### src/rtl/mips_dp_pkg.sv
// Shared types, opcodes and the ALU function for the multicycle MIPS datapath.
package mips_dp_pkg;

  localparam int REG_CNT = 32;
  localparam int REG_AW  = 5;

  localparam logic [5:0] OP_LW    = 6'h23;
  localparam logic [5:0] OP_SW    = 6'h2B;
  localparam logic [5:0] OP_BEQ   = 6'h04;
  localparam logic [5:0] OP_ADDI  = 6'h08;
  localparam logic [5:0] OP_J     = 6'h02;
  localparam logic [5:0] OP_RTYPE = 6'h00;

  typedef enum logic [2:0] {
    ALU_AND = 3'b000,
    ALU_OR  = 3'b001,
    ALU_ADD = 3'b010,
    ALU_SUB = 3'b110,
    ALU_SLT = 3'b111
  } alu_ctl_e;

  typedef enum logic [1:0] {
    SRCB_B      = 2'b00,
    SRCB_FOUR   = 2'b01,
    SRCB_IMM    = 2'b10,
    SRCB_IMM_SH = 2'b11
  } srcb_sel_e;

  typedef enum logic [1:0] {
    PC_ALU    = 2'b00,
    PC_ALUOUT = 2'b01,
    PC_JUMP   = 2'b10,
    PC_HOLD   = 2'b11
  } pc_sel_e;

  // Add/sub wrap modulo 2^32; slt is a signed compare; unknown codes give 0.
  function automatic logic [31:0] alu_f(input logic [31:0] a,
                                        input logic [31:0] b,
                                        input logic [2:0]  ctl);
    logic signed [31:0] sa;
    logic signed [31:0] sb;
    sa = a;
    sb = b;
    case (ctl)
      ALU_AND: alu_f = a & b;
      ALU_OR:  alu_f = a | b;
      ALU_ADD: alu_f = a + b;
      ALU_SUB: alu_f = a - b;
      ALU_SLT: alu_f = {31'b0, (sa < sb)};
      default: alu_f = '0;
    endcase
  endfunction

endpackage

### src/rtl/mips_regfile.sv
// 32x32 register file: two combinational read ports, one synchronous write port.
// $0 reads as zero and ignores writes. Optional third read port under DP_DEBUG_PORT_EN.
module mips_regfile
  import mips_dp_pkg::*;
#(
  parameter int DATA_W = 32
) (
  input  logic              clk,
  input  logic              reset,
  input  logic [4:0]        ra1,
  input  logic [4:0]        ra2,
  output logic [DATA_W-1:0] rd1,
  output logic [DATA_W-1:0] rd2,
  input  logic              we3,
  input  logic [4:0]        wa3,
  input  logic [DATA_W-1:0] wd3
`ifdef DP_DEBUG_PORT_EN
  ,
  input  logic [4:0]        dbg_ra,
  output logic [DATA_W-1:0] dbg_rd
`endif
);

  logic [DATA_W-1:0] rf [REG_CNT];

  // Clear every register on reset; otherwise write one register, never $0.
  always_ff @(posedge clk) begin
    if (!reset) begin
      for (int i = 0; i < REG_CNT; i++) begin
        rf[i] <= '0;
      end
    end else if (we3 && (wa3 != '0)) begin
      rf[wa3] <= wd3;
    end
  end

  assign rd1 = (ra1 == '0) ? '0 : rf[ra1];
  assign rd2 = (ra2 == '0) ? '0 : rf[ra2];

`ifdef DP_DEBUG_PORT_EN
  assign dbg_rd = (dbg_ra == '0) ? '0 : rf[dbg_ra];
`endif

endmodule

### src/rtl/mips_multicycle_datapath.sv
// Multicycle MIPS datapath driven by an external controller's strobes.
// Holds PC, IR, MDR, A, B, ALUOut and the register file; one unified memory port.
// Optional macro DP_DEBUG_PORT_EN adds a read-only debug register-file port.
module mips_multicycle_datapath
  import mips_dp_pkg::*;
#(
  parameter logic [31:0] RESET_PC = 32'h0000_0000,
  parameter int          DATA_W   = 32
) (
  input  logic              clk,
  input  logic              reset,
  input  logic              pcen,
  input  logic              memwrite,
  input  logic              irwrite,
  input  logic              regwrite,
  input  logic              alusrca,
  input  logic              iord,
  input  logic              memtoreg,
  input  logic              regdst,
  input  logic [1:0]        alusrcb,
  input  logic [1:0]        pcsrc,
  input  logic [2:0]        alucontrol,
  output logic [5:0]        op,
  output logic [5:0]        funct,
  output logic              zero,
  output logic [DATA_W-1:0] mem_adr,
  output logic [DATA_W-1:0] mem_wd,
  output logic              mem_we,
  input  logic [DATA_W-1:0] mem_rd
`ifdef DP_DEBUG_PORT_EN
  ,
  input  logic [4:0]        dbg_ra,
  output logic [DATA_W-1:0] dbg_rd
`endif
);

  logic        [DATA_W-1:0] pc;
  logic        [DATA_W-1:0] ir;
  logic        [DATA_W-1:0] mdr;
  logic        [DATA_W-1:0] a;
  logic        [DATA_W-1:0] b;
  logic        [DATA_W-1:0] aluout;
  logic        [DATA_W-1:0] rd1;
  logic        [DATA_W-1:0] rd2;
  logic        [DATA_W-1:0] wd3;
  logic        [4:0]        wa3;
  logic signed [DATA_W-1:0] signimm;
  logic        [DATA_W-1:0] srca;
  logic        [DATA_W-1:0] srcb;
  logic        [DATA_W-1:0] aluresult;
  logic        [DATA_W-1:0] pcnext;

  assign op      = ir[31:26];
  assign funct   = ir[5:0];
  assign signimm = {{16{ir[15]}}, ir[15:0]};
  assign wa3     = regdst ? ir[15:11] : ir[20:16];
  assign wd3     = memtoreg ? mdr : aluout;

  assign mem_adr = iord ? aluout : pc;
  assign mem_wd  = b;
  assign mem_we  = memwrite;

  mips_regfile #(
    .DATA_W (DATA_W)
  ) u_rf (
    .clk    (clk),
    .reset  (reset),
    .ra1    (ir[25:21]),
    .ra2    (ir[20:16]),
    .rd1    (rd1),
    .rd2    (rd2),
    .we3    (regwrite),
    .wa3    (wa3),
    .wd3    (wd3)
`ifdef DP_DEBUG_PORT_EN
    ,
    .dbg_ra (dbg_ra),
    .dbg_rd (dbg_rd)
`endif
  );

  // ALU operand selection and result; zero feeds the branch decision directly.
  always_comb begin
    srca = alusrca ? a : pc;
    case (alusrcb)
      SRCB_B:    srcb = b;
      SRCB_FOUR: srcb = 32'd4;
      SRCB_IMM:  srcb = signimm;
      default:   srcb = {signimm[29:0], 2'b00};
    endcase
    aluresult = alu_f(srca, srcb, alucontrol);
    zero      = (aluresult == '0);
  end

  // Next-PC select; the reserved code recirculates the current PC.
  always_comb begin
    case (pcsrc)
      PC_ALU:    pcnext = aluresult;
      PC_ALUOUT: pcnext = aluout;
      PC_JUMP:   pcnext = {pc[31:28], ir[25:0], 2'b00};
      default:   pcnext = pc;
    endcase
  end

  // Architectural and inter-cycle registers; reset aborts any instruction in flight.
  always_ff @(posedge clk) begin
    if (!reset) begin
      pc     <= RESET_PC;
      ir     <= '0;
      mdr    <= '0;
      a      <= '0;
      b      <= '0;
      aluout <= '0;
    end else begin
      if (pcen) begin
        pc <= pcnext;
      end
      if (irwrite) begin
        ir <= mem_rd;
      end
      mdr    <= mem_rd;
      a      <= rd1;
      b      <= rd2;
      aluout <= aluresult;
    end
  end

endmodule

### config.mk
export PLATFORM = ihp-sg13g2
export DESIGN_NAME = mips_multicycle_datapath
export DESIGN_NICKNAME = d
export VERILOG_FILES = /design/src/rtl/mips_dp_pkg.sv /design/src/rtl/mips_regfile.sv /design/src/rtl/mips_multicycle_datapath.sv
export SDC_FILE = /design/constraint.sdc
export NUM_CORES = 2
export LEC_CHECK = 0
export BUFFER_PORTS_ARGS = -buffer_cell sg13g2_buf_2
export CAP_MARGIN = 15
export CORE_ASPECT_RATIO = 1.1
export CORE_MARGIN = 20
export CORE_UTILIZATION = 50
export DETAILED_ROUTE_END_ITERATION = 8
export PLACE_DENSITY = 0.71
export RECOVER_POWER = 25
export SYNTH_ARGS = -nofsm -noshare
export SYNTH_HDL_FRONTEND = slang
export SYNTH_SLANG_ARGS = --single-unit
### constraint.sdc
create_clock -name clk -period 5.3 [get_ports clk]
set_clock_uncertainty 0.15 [all_clocks]
set_input_delay 0.795 -clock clk [delete_from_list [all_inputs] [get_ports clk]]
set_output_delay 0.795 -clock clk [all_outputs]
set_load 0.01 [all_outputs]
### ihp-sg13g2_excerpts/config.mk
# Some lines of ihp-sg13g2/config.mk
# The design's config.mk overrides what is set with ?=.
export DONT_USE_CELLS += \
sg13g2_lgcp_1 \
sg13g2_sighold \
sg13g2_slgcp_1 \
sg13g2_dfrbp_2
export CORE_MARGIN ?= 17.5
export PLACE_DENSITY ?= 0.65
export MIN_ROUTING_LAYER    ?= Metal2
export MAX_ROUTING_LAYER    ?= Metal5
### ihp-sg13g2_excerpts/tech.lef
# Some lines of ihp-sg13g2/lef/sg13g2_tech.lef
LAYER Metal1
  TYPE ROUTING ;
  DIRECTION HORIZONTAL ;
  PITCH 0.42 ;
  WIDTH 0.16 ;
END Metal1
LAYER Metal2
  TYPE ROUTING ;
  DIRECTION VERTICAL ;
  PITCH 0.48 ;
  WIDTH 0.20 ;
END Metal2
LAYER Metal3
  TYPE ROUTING ;
  DIRECTION HORIZONTAL ;
  PITCH 0.42 ;
  WIDTH 0.20 ;
END Metal3
LAYER Metal4
  TYPE ROUTING ;
  DIRECTION VERTICAL ;
  PITCH 0.48 ;
  WIDTH 0.20 ;
END Metal4
LAYER Metal5
  TYPE ROUTING ;
  DIRECTION HORIZONTAL ;
  PITCH 0.42 ;
  WIDTH 0.20 ;
END Metal5
# Some lines of ihp-sg13g2/lef/sg13g2_stdcell.lef
SITE CoreSite
  CLASS CORE ;
  SIZE 0.48 BY 3.78 ;
END CoreSite
### ihp-sg13g2_excerpts/setRC.tcl
# Some lines of ihp-sg13g2/setRC.tcl
# kohm/um and pF/um, for estimates until the routed wires are extracted.
set_layer_rc -layer Metal2 -resistance 2.53519E-03 -capacitance 1.69121E-04
set_layer_rc -layer Metal3 -resistance 1.54329E-03 -capacitance 1.82832E-04
set_layer_rc -layer Metal4 -resistance 6.31424E-04 -capacitance 1.66454E-04
set_layer_rc -layer Metal5 -resistance 6.84051E-04 -capacitance 8.57431E-05
set_wire_rc -signal -resistance 2.07259E-03 -capacitance 1.73072E-04
set_wire_rc -clock -resistance 2.48603E-03 -capacitance 1.44812E-04
### ihp-sg13g2_excerpts/cells.lib
/* Excerpt of the cell library that the flow read, with its values unchanged. Cells: for some kinds
   of gate, the type with the most total area after synthesis. Some cells of the worst setup path
   after synthesis are included. Delay tables are given for some arcs of that path, cut to the rows
   and columns near its slews and loads. Of an arc's conditions, only those that set its delay on
   the path are kept. Everything else is left out. */
/* ihp-sg13g2/lib/sg13g2_stdcell_typ_1p20V_25C.lib */
library (sg13g2_stdcell_typ_1p20V_25C) {
  delay_model : table_lookup;
  capacitive_load_unit (1,pf);
  leakage_power_unit : "1pW";
  time_unit : "1ns";
  voltage_unit : "1V";
  input_threshold_pct_fall : 50;
  input_threshold_pct_rise : 50;
  nom_temperature : 25;
  nom_voltage : 1.2;
  output_threshold_pct_fall : 50;
  output_threshold_pct_rise : 50;
  slew_lower_threshold_pct_fall : 20;
  slew_lower_threshold_pct_rise : 20;
  slew_upper_threshold_pct_fall : 80;
  slew_upper_threshold_pct_rise : 80;
  operating_conditions (sg13g2_stdcell_typ_1p20V_25C) {
    process : 1;
    temperature : 25;
    voltage : 1.2;
  }
  lu_table_template (TIMING_DELAY_7x7ds1) {
    variable_1 : input_net_transition;
    variable_2 : total_output_net_capacitance;
  }
  cell (sg13g2_a22oi_1) {
    area : 10.8486;
    pin (Y) {
      direction : "output";
      function : "!((A1*A2)+(B1*B2))";
      max_capacitance : 0.3;
      timing () {
        related_pin : "A1";
        timing_sense : negative_unate;
        timing_type : combinational;
        when : "(A2 * B1)";
        cell_rise (TIMING_DELAY_7x7ds1) {
          index_1 ("0.0186, 0.0966");
          index_2 ("0.001, 0.0234");
          values ( \
            "0.0540753, 0.18555", \
            "0.082028, 0.218856" \
          );
        }
      }
    }
    pin (A1) {
      direction : "input";
      capacitance : 0.00310361;
    }
    pin (A2) {
      direction : "input";
      capacitance : 0.00309569;
    }
    pin (B1) {
      direction : "input";
      capacitance : 0.00303787;
    }
    pin (B2) {
      direction : "input";
      capacitance : 0.00301539;
    }
  }
  cell (sg13g2_buf_8) {
    area : 23.5872;
    pin (X) {
      direction : "output";
      function : "A";
      max_capacitance : 2.4;
      timing () {
        related_pin : "A";
        timing_sense : positive_unate;
        timing_type : combinational;
        cell_fall (TIMING_DELAY_7x7ds1) {
          index_1 ("0.0186, 0.0966, 0.174");
          index_2 ("0.001, 0.1872");
          values ( \
            "0.0630408, 0.128584", \
            "0.100198, 0.166951", \
            "0.124937, 0.193854" \
          );
        }
      }
    }
    pin (A) {
      direction : "input";
      capacitance : 0.00856578;
    }
  }
  cell (sg13g2_dfrbpq_1) {
    area : 48.9888;
    cell_leakage_power : 510.516;
    pin (Q) {
      direction : "output";
      function : "IQ";
      max_capacitance : 0.3;
    }
    pin (CLK) {
      direction : "input";
      capacitance : 0.00276968;
    }
    pin (D) {
      direction : "input";
      capacitance : 0.00141962;
    }
    pin (RESET_B) {
      direction : "input";
      capacitance : 0.00508666;
    }
    ff (IQ,IQN) {
      clear : "RESET_B'";
      clocked_on : "CLK";
      next_state : "D";
    }
  }
  cell (sg13g2_mux4_1) {
    area : 38.1024;
    cell_leakage_power : 464.975;
    pin (X) {
      direction : "output";
      function : "(A0*(!S0*!S1))+(A1*(S0*!S1))+(A2*(!S0*S1))+(A3*(S0*S1))";
      max_capacitance : 0.3;
    }
    pin (A0) {
      direction : "input";
      capacitance : 0.0027824;
    }
    pin (A1) {
      direction : "input";
      capacitance : 0.00275974;
    }
    pin (A2) {
      direction : "input";
      capacitance : 0.00278105;
    }
    pin (A3) {
      direction : "input";
      capacitance : 0.00284281;
    }
    pin (S0) {
      direction : "input";
      capacitance : 0.00824878;
    }
    pin (S1) {
      direction : "input";
      capacitance : 0.00501805;
    }
  }
  cell (sg13g2_nor2_1) {
    area : 7.2576;
    pin (Y) {
      direction : "output";
      function : "!(A+B)";
      max_capacitance : 0.3;
      timing () {
        related_pin : "A";
        timing_sense : negative_unate;
        timing_type : combinational;
        cell_rise (TIMING_DELAY_7x7ds1) {
          index_1 ("0.0186, 0.0966");
          index_2 ("0.001, 0.0234, 0.039");
          values ( \
            "0.0419479, 0.172917, 0.262696", \
            "0.0656106, 0.20404, 0.294121" \
          );
        }
      }
    }
    pin (A) {
      direction : "input";
      capacitance : 0.00304068;
    }
    pin (B) {
      direction : "input";
      capacitance : 0.00291906;
    }
  }
  cell (sg13g2_o21ai_1) {
    area : 9.072;
    cell_leakage_power : 126.64;
    pin (Y) {
      direction : "output";
      function : "!((A1+A2)*B1)";
      max_capacitance : 0.3;
      timing () {
        related_pin : "A1";
        timing_sense : negative_unate;
        timing_type : combinational;
        cell_rise (TIMING_DELAY_7x7ds1) {
          index_1 ("0.0186, 0.0966");
          index_2 ("0.001, 0.0234");
          values ( \
            "0.0668415, 0.223627", \
            "0.0953483, 0.256032" \
          );
        }
      }
    }
    pin (A1) {
      direction : "input";
      capacitance : 0.00337155;
    }
    pin (A2) {
      direction : "input";
      capacitance : 0.0033406;
    }
    pin (B1) {
      direction : "input";
      capacitance : 0.00320963;
    }
  }
  cell (sg13g2_xnor2_1) {
    area : 14.5152;
    pin (Y) {
      direction : "output";
      function : "!(A^B)";
      max_capacitance : 0.3;
      timing () {
        related_pin : "A";
        timing_sense : non_unate;
        timing_type : combinational;
        cell_fall (TIMING_DELAY_7x7ds1) {
          index_1 ("0.0186, 0.0966");
          index_2 ("0.001, 0.0234, 0.039");
          values ( \
            "0.0484446, 0.143705, 0.208369", \
            "0.0771565, 0.180533, 0.245791" \
          );
        }
      }
    }
    pin (A) {
      direction : "input";
      capacitance : 0.00562179;
    }
    pin (B) {
      direction : "input";
      capacitance : 0.00508831;
    }
  }
}
=== After elaboration in Yosys (flattened, before gate mapping) ===
Memories as Yosys holds them, arrays and structs flattened. A register that Yosys moved wholly into a read port is not among the register bits.
Index checks and enable logic that the tools add are counted.

* Bitwise operators: 4
* Equal/unequal tests: 8
* Mux-type cells: 14
* Magnitude comparators: 1
* $add $sub $neg: 2
* Reduce and logical (&&, ||, !) cells: 15

{| class="wikitable"
|+ Operator list
! cell !! number
|-
| $pmux 32 s3 || 2
|-
| $pmux 32 s5 || 1
|-
| $mux 32 || 4
|-
| $add 32x32->32 || 1
|-
| $and 32x32->32 || 1
|-
| $logic_not 32->1 || 1
|-
| $lt 32x32->1 || 1
|-
| $or 32x32->32 || 1
|-
| $reduce_or 32->1 || 1
|-
| $sub 32x32->32 || 1
|-
| $logic_not 5->1 || 2
|-
| $mux 5 || 2
|-
| $eq 3x3->1 const B || 2
|-
| $mux 1 || 5
|-
| $reduce_bool 5->1 || 1
|-
| $eq 2x1->1 const B || 2
|-
| $eq 2x2->1 const B || 2
|-
| $logic_not 2->1 || 2
|-
| $reduce_or 2->1 || 2
|-
| $eq 3x1->1 const B || 1
|-
| $eq 3x2->1 const B || 1
|-
| $logic_not 3->1 || 1
|-
| $reduce_and 3->1 || 1
|-
| $reduce_bool 3->1 || 1
|-
| 4 further kinds || 5
|}

* Logic and storage cells: 50
* Memories: 1
* Bits of input ports: 49
* Bits in writable memories: 1024
* Register bits: 128
* Output and inout bits: 78

{| class="wikitable"
|+ Memory list
! memory !! depth !! width !! rd ports !! clocked after Yosys merged registers in !! wr ports !! line !! RTL
|-
| u_rf.rf || 32 || 32 || 2 || 2 || 32 || mips_regfile.sv:24 || <nowiki>logic [DATA_W-1:0] rf [REG_CNT];</nowiki>
|}

=== Longest topological paths before layout ===
* Depth after elaboration: 8
* Mapped depth: 27

=== Hierarchy ===
From an unflattened synthesis, not the netlist that was laid out.

* Cells, all modules: 7485
* Area total of the unflattened synthesis: 132612.2 sq um

{| class="wikitable"
|+ Modules (own cells, without submodules)
! module !! instances !! area an instance (sq um) !! cells each
|-
| mips_regfile || 1 || 107904.7 || 5788
|-
| mips_multicycle_datapath || 1 || 24707.4 || 1697
|}

=== Worst setup path after synthesis ===
OpenSTA, ideal clock, no wires.

* Path kind: input to output
* Start point: input port alusrcb[1]
* End point: output port zero
* Slack: 0.931 ns
* Buffers on the path: 9
* Stages on the path: 25
* Arrival: 3.424 ns
* Data required time: 4.355 ns
* Path through: buf_16 > buf_16 > mux2_1 > buf_2 > a221oi_1 > nor4_1 > nand4_1 > buf_4 > or3_2 > o21ai_1 > buf_4 > a221oi_1 > buf_4 > o21ai_1 > nand4_1 > buf_4 > a21o_2 > buf_8 > a22oi_1 > or2_1 > buf_4 > xnor2_1 > a21o_2 > nor2_1 > and4_1

* Word-level cells in the longest chain between the ends: 5

{| class="wikitable"
|+ Ends and longest elaborated chain
! item !! line !! RTL
|-
| start, declared || mips_multicycle_datapath.sv:20 || <nowiki>input logic [1:0] alusrcb,</nowiki>
|-
| $eq 2x2->1 (tied with other cells) || mips_multicycle_datapath.sv:85 || <nowiki>case (alusrcb)</nowiki>
|-
| $pmux 32 s3 * || mips_multicycle_datapath.sv:85 ||
|-
| $sub 32x32->32 (tied with other cells) || mips_dp_pkg.sv:48 || <nowiki>ALU_SUB: alu_f = a - b;</nowiki>
|-
| $pmux 32 s5 * || mips_dp_pkg.sv:44 || <nowiki>case (ctl)</nowiki>
|-
| $logic_not 32->1 * || mips_multicycle_datapath.sv:92 || <nowiki>zero = (aluresult == '0);</nowiki>
|-
| end, declared || mips_multicycle_datapath.sv:25 || <nowiki>output logic zero,</nowiki>
|}

Every way passes the cells marked *; elsewhere a longest branch is shown, timed or not.

=== Final worst setup path ===
* Start point: input port alusrca
* End point: output port zero

* Word-level cells in the longest chain between the ends: 4

{| class="wikitable"
|+ Ends and longest elaborated chain
! item !! line !! RTL
|-
| start, declared || mips_multicycle_datapath.sv:16 || <nowiki>input logic alusrca,</nowiki>
|-
| $mux 32 * || mips_multicycle_datapath.sv:84 || <nowiki>srca = alusrca ? a : pc;</nowiki>
|-
| $sub 32x32->32 (tied with other cells) || mips_dp_pkg.sv:48 ||
|-
| $pmux 32 s5 * || mips_dp_pkg.sv:44 ||
|-
| $logic_not 32->1 * || mips_multicycle_datapath.sv:92 ||
|}

Marks and branches as above.

=== Cells and area after synthesis, for the excerpt's cell types ===
{| class="wikitable"
|+ Instances and area
! cell !! number !! area of all instances (sq um)
|-
| dfrbpq_1 || 1184 || 58002.7
|-
| mux4_1 || 472 || 17984.3
|-
| o21ai_1 || 1256 || 11394.4
|-
| nor2_1 || 201 || 1458.8
|-
| a22oi_1 || 118 || 1280.1
|-
| xnor2_1 || 42 || 609.6
|-
| buf_8 || 22 || 518.9
|-
| types not in the excerpt (37) || 3401 || 31875.4
|-
| all cells || 6696 || 123124.4
|}

=== Worst setup path after synthesis, arc by arc ===
OpenSTA, ideal clock, no wires.

* Path kind: input to output
* Arrival at the input port: 0.7950 ns

{| class="wikitable"
|+ Arc by arc
! cell !! timing arc !! edge in and out !! input slew (ns) !! load (pF) !! arc delay (ns)
|-
| buf_16 || A to X || fall to fall || 0.0000 || 0.0460 || 0.0623
|-
| buf_16 || A to X || fall to fall || 0.0239 || 0.0388 || 0.0724
|-
| mux2_1 || S to X || fall to rise || 0.0234 || 0.0027 || 0.1228
|-
| buf_2 || A to X || rise to rise || 0.0322 || 0.0150 || 0.0841
|-
| a221oi_1 || B1 to Y || rise to fall || 0.0426 || 0.0062 || 0.0781
|-
| nor4_1 || A to Y || fall to rise || 0.0888 || 0.0057 || 0.1944
|-
| nand4_1 || D to Y || rise to fall || 0.1616 || 0.0036 || 0.1448
|-
| buf_4 || A to X || fall to fall || 0.0963 || 0.0115 || 0.1071
|-
| or3_2 || B to X || fall to fall || 0.0266 || 0.0032 || 0.1695
|-
| o21ai_1 || A2 to Y || fall to rise || 0.0411 || 0.0039 || 0.0874
|-
| buf_4 || A to X || rise to rise || 0.0778 || 0.0171 || 0.1158
|-
| a221oi_1 || A1 to Y || rise to fall || 0.0367 || 0.0036 || 0.0712
|-
| buf_4 || A to X || fall to fall || 0.0719 || 0.0123 || 0.0959
|-
| o21ai_1 || A1 to Y || fall to rise || 0.0264 || 0.0031 || 0.0847
|-
| nand4_1 || C to Y || rise to fall || 0.0765 || 0.0036 || 0.1188
|-
| buf_4 || A to X || fall to fall || 0.0849 || 0.0113 || 0.1015
|-
| a21o_2 || B1 to X || fall to fall || 0.0262 || 0.0084 || 0.1316
|-
| buf_8 || A to X || fall to fall || 0.0388 || 0.0110 || 0.0762
|-
| a22oi_1 || A1 to Y || fall to rise || 0.0205 || 0.0059 || 0.0837
|-
| or2_1 || A to X || rise to rise || 0.0912 || 0.0039 || 0.0994
|-
| buf_4 || A to X || rise to rise || 0.0290 || 0.0142 || 0.0872
|-
| xnor2_1 || A to Y || rise to fall || 0.0321 || 0.0029 || 0.0615
|-
| a21o_2 || A2 to X || fall to fall || 0.0411 || 0.0087 || 0.1480
|-
| nor2_1 || A to Y || fall to rise || 0.0394 || 0.0025 || 0.0573
|-
| and4_1 || B to X || rise to rise || 0.0519 || 0.0100 || 0.1736
|}

* Arrival: 3.4242 ns
* Data required time: 4.3550 ns
* Slack: 0.9308 ns

==> summary.txt <==
Worst hold path
  • Hold path endpoint: u_rf.rf[4][28]$_SDFFCE_PN0P_
  • Min-Delay Path Depth: 2
  • Startpoint of the worst hold path: u_rf.rf[4][28]$_SDFFCE_PN0P_
  • Worst min-delay path category: reg2reg

Cells and area
  • Number of nets in the final layout: ~8400
  • Most common library cell in the layout ignoring fill and taps: sg13g2_o21ai_1
  • Antenna diode instance count: 0
  • Core Util, Final: 58.6%
  • Top library cells by usage in the layout, fill and taps aside: 1256 x sg13g2_o21ai_1, 1184 x sg13g2_dfrbpq_1, 1184 x sg13g2_tiehi
  • Synthesis-to-layout area growth: 15.7%
  • Fraction of layout instances using a drive strength above 1: 4.01%

GRT
  • Pin count of the biggest net entering global routing: 17
  • Total global routing overflow: 0
  • Global-route wire length before repair: about 460000 um
  • Via count of the first global-routing pass: 56624
  • Antenna violations before repair: 1
  • Global Route Usage Sum: 13.7%

CTS
  • Insertion delay to the later sink of the worst-skew pair: 450 ps
  • CTS Root Buffer Type: sg13g2_buf_16
  • TritonCTS Sinks: 1184
  • H-tree levels: 5
  • Number of buffers created by CTS: 197
  • Clock transition at path regs: 30 ps
  • TritonCTS clock tree: done
  • Number of buffers between clock root and the deepest sink: 4

Floorplan
  • Height of the die: 560 um
  • Overall die width: ~500 um
  • Die ar.: about 0.29 mm2
  • Boundary Pins: 127
  • Starting utilization of the core area: 50.7%
  • Core area: 0.243 mm2
  • Tapcells: 0
  • Standard-cell rows: 136

Power and ir drop
  • Leakage power summed over all cells: 7130 nW
  • VDD IR-drop max: 0.00464 V
  • Total power density per cell area: 158 mW/mm2

Yosys
  • Cell Area, Synth: 0.123 mm2
  • Synthesized instance count: approximately 6700
  • Register area share after synthesis: 47.1%
  • Mean Syn Cell Area: 18.4 um2
  • Largest area contributor in the synthesized netlist: sg13g2_dfrbpq_1
  • Post-synthesis cell type count: between 40 and 50
  • Total number of yosys warnings: 1
  • Flip-flop and latch count after synthesis: 1184
  • Post-synth top flop: sg13g2_dfrbpq_1
  • Area fraction of the dominant cell type after synthesis: 47.1%
  • Most area-consuming cells after synthesis: sg13g2_dfrbpq_1 47%, sg13g2_mux4_1 15%, sg13g2_o21ai_1 9.3%

Routing
  • DRT antenna net count: 0
  • Initial detailed-routing violation count: about 4700
  • DRC viols: 0
  • Routed wire length: 316000 um
  • Via count of the routed design: 59211
  • Routed length per placed instance: ~38 um
  • 1st-pass router iterations: 5
  • Vias per inst: 7.09

Timing
  • Share of the clock period used by the worst path after layout: 96.8%
  • Final hold viol count: 0
  • Max-fanout violation count: 1
  • Final TNS setup: 0 ps
  • Crit path time final: 5130 ps
  • Number of max-slew violations in the final report: 0
  • Worst relative slew slack: 63.1%
  • Min Hold Slack: 149 ps
  • Setup repair after global routing missed its margin: false
  • Final setup violating endpoints: 0
  • Worst Max-Slew Pin Slew: 926 ps
  • Fmax achieved: between 150 and 200 MHz

Critical path
  • Number of cells on the worst reg-to-reg path: 19
  • Critical R2R Capture: pc[31]$_SDFFE_PN0P_
  • Worst endpoint data arrival time: 4190 ps
  • Worst Setup Start Kind: primary input
  • Reg-to-Reg Start: ir[2]$_SDFFE_PN0P_
  • Capturing element type of the critical path: output pin
  • Data required time of the critical path: 4360 ps
  • Critical setup path kind: in2out
  • Crit Path Max Fanout: 8
  • Setup slack of the most critical reg-to-reg path: between 1500 and 2000 ps

Status
  • Result of the run: complete, but fails checks
  • Violations in the final reports: max-fanout violations

Placed design
  • Count of input and output buffers: 124
  • Global placement routability congestion: 0.536
  • HPWL after detailed placement: 244000 um

Run
  • Number of max-capacitance violations reported: 0
-- synthesized netlist by cell type (all sizes together) (14+ instances only) --
| cell type | instances |
|---|---|
| buf | 898 |
| or2 | 26 |
| nor2 | 204 |
| dfrbpq | 1184 |
| mux4 | 472 |
| a21oi | 393 |
| nor3 | 26 |
| nand2b | 122 |
| a21o | 50 |
| and2 | 84 |
| a221oi | 57 |
| nand2 | 238 |
| xnor2 | 42 |
| a22oi | 118 |
| o21ai | 1256 |
| xor2 | 14 |
| mux2 | 201 |
| and3 | 20 |
| nand3 | 1028 |
| nor2b | 178 |
| inv | 42 |
-- power breakdown --
part | internal, mW | switching [mW] | total [mW]
Clock | 5.74 | 2.88 | 8.62
Combinational | 0.707 | 0.936 | 1.64
Sequential | 12.2 | 0.0493 | 12.2
-- cell type report --
class | instances | area (um2)
Sequential cell | 1184 | 58000
Multi-Input combinational cell | 4571 | 57500
Timing Repair Buffer | 1159 | 8600
Fill cell | 12303 | 101000
Clock buffer | 209 | 9480
Inverter | 42 | 230
Tie cell | 1184 | 8590
-- metrics by stage --
| stage | power, mW | cell area, um2 | cells | setup slack [ps] |
|---|---|---|---|---|
| 4_1_cts | 22.4 | 142000 | 8345 | 164 |
| 3_3_place_gp | 13.9 | 133000 | 8136 | 123 |
| 3_5_place_dp | 13.9 | 133000 | 8136 | 177 |
| 2_1_floorplan | 13.5 | 132000 | 7879 | 931 |
| 5_1_grt | 22.9 | 142000 | 8349 | 19.0 |
| 6_report | 22.5 | 142000 | 8349 | 168 |
-- sequential cells by signal, summed over array words and instances (netlist names) --
signal / flops
u_rf.rf: 992
a: 32
aluout: 32
ir: 32
mdr: 32
mem_wd: 32
pc: 32
-- how the worst max path moves through the flow --
| stage | start | endpoint | cells after the start |
|---|---|---|---|
| 2_1_floorplan | alusrcb[1] | zero | 25 |
| 3_3_place_gp | alusrca | zero | 24 |
| 3_5_place_dp | alusrcb[1] | zero | 22 |
| 4_1_cts | alusrcb[1] | zero | 23 |
| 5_1_grt | alusrca | zero | 24 |
| 6_report | alusrca | zero | 24 |
-- metal layers --
| layer | vias up | GRT usage (%) | wire length, um | part of all wire, % |
|---|---|---|---|---|
| Metal1 | 28065 | - | - | - |
| Metal2 | 28328 | 32.3 | 150000 | 48 |
| Metal3 | 2751 | 22.2 | 142000 | 45 |
| Metal4 | 67 | 1.15 | 22100 | 7.0 |
| Metal5 | - | 0.105 | 1050 | 0.33 |
-- critical path: stages --
cell and delay [ps]:
sg13g2_buf_2 120, sg13g2_buf_2 170, sg13g2_buf_2 160, sg13g2_mux2_1 200
sg13g2_inv_1 90, sg13g2_nor2_1 90, sg13g2_nor4_2 170, sg13g2_nand3_1 120
sg13g2_a221oi_1 150, sg13g2_buf_1 150, sg13g2_buf_2 130, sg13g2_a221oi_1 170
sg13g2_nor2_1 120, sg13g2_xnor2_1 110, sg13g2_o21ai_1 90, sg13g2_nor3_1 130
sg13g2_nand4_1 200, sg13g2_buf_1 120, sg13g2_nor4_1 160, sg13g2_nand4_1 170
sg13g2_nor2_2 150, sg13g2_and4_1 190, sg13g2_and4_1 160, sg13g2_buf_2 90
-- kinds of logic (layout without fill, tap and decap cells) --
| group | count (synthesis) | after routing | share of synthesized area [%] |
|---|---|---|---|
| compound gates | 1874 | 1874 | 14.4 |
| xor+xnor | 56 | 56 | 0.660 |
| buf+inv | 940 | 1410 | 6.20 |
| flops | 1184 | 1184 | 47.1 |
| mux | 673 | 673 | 17.6 |
| other cells | 1 | 1184 | 0.00589 |
| simple gates | 1968 | 1968 | 14.1 |
-- what timing repair did --
item,in CTS,in global routing
hold buffers,0,0
setup endpoints to repair,0,1
setup buffers,0,4
endpoints found under the hold margin,0,0
resized for setup,0,5
Power figures use the tool's default switching activity.
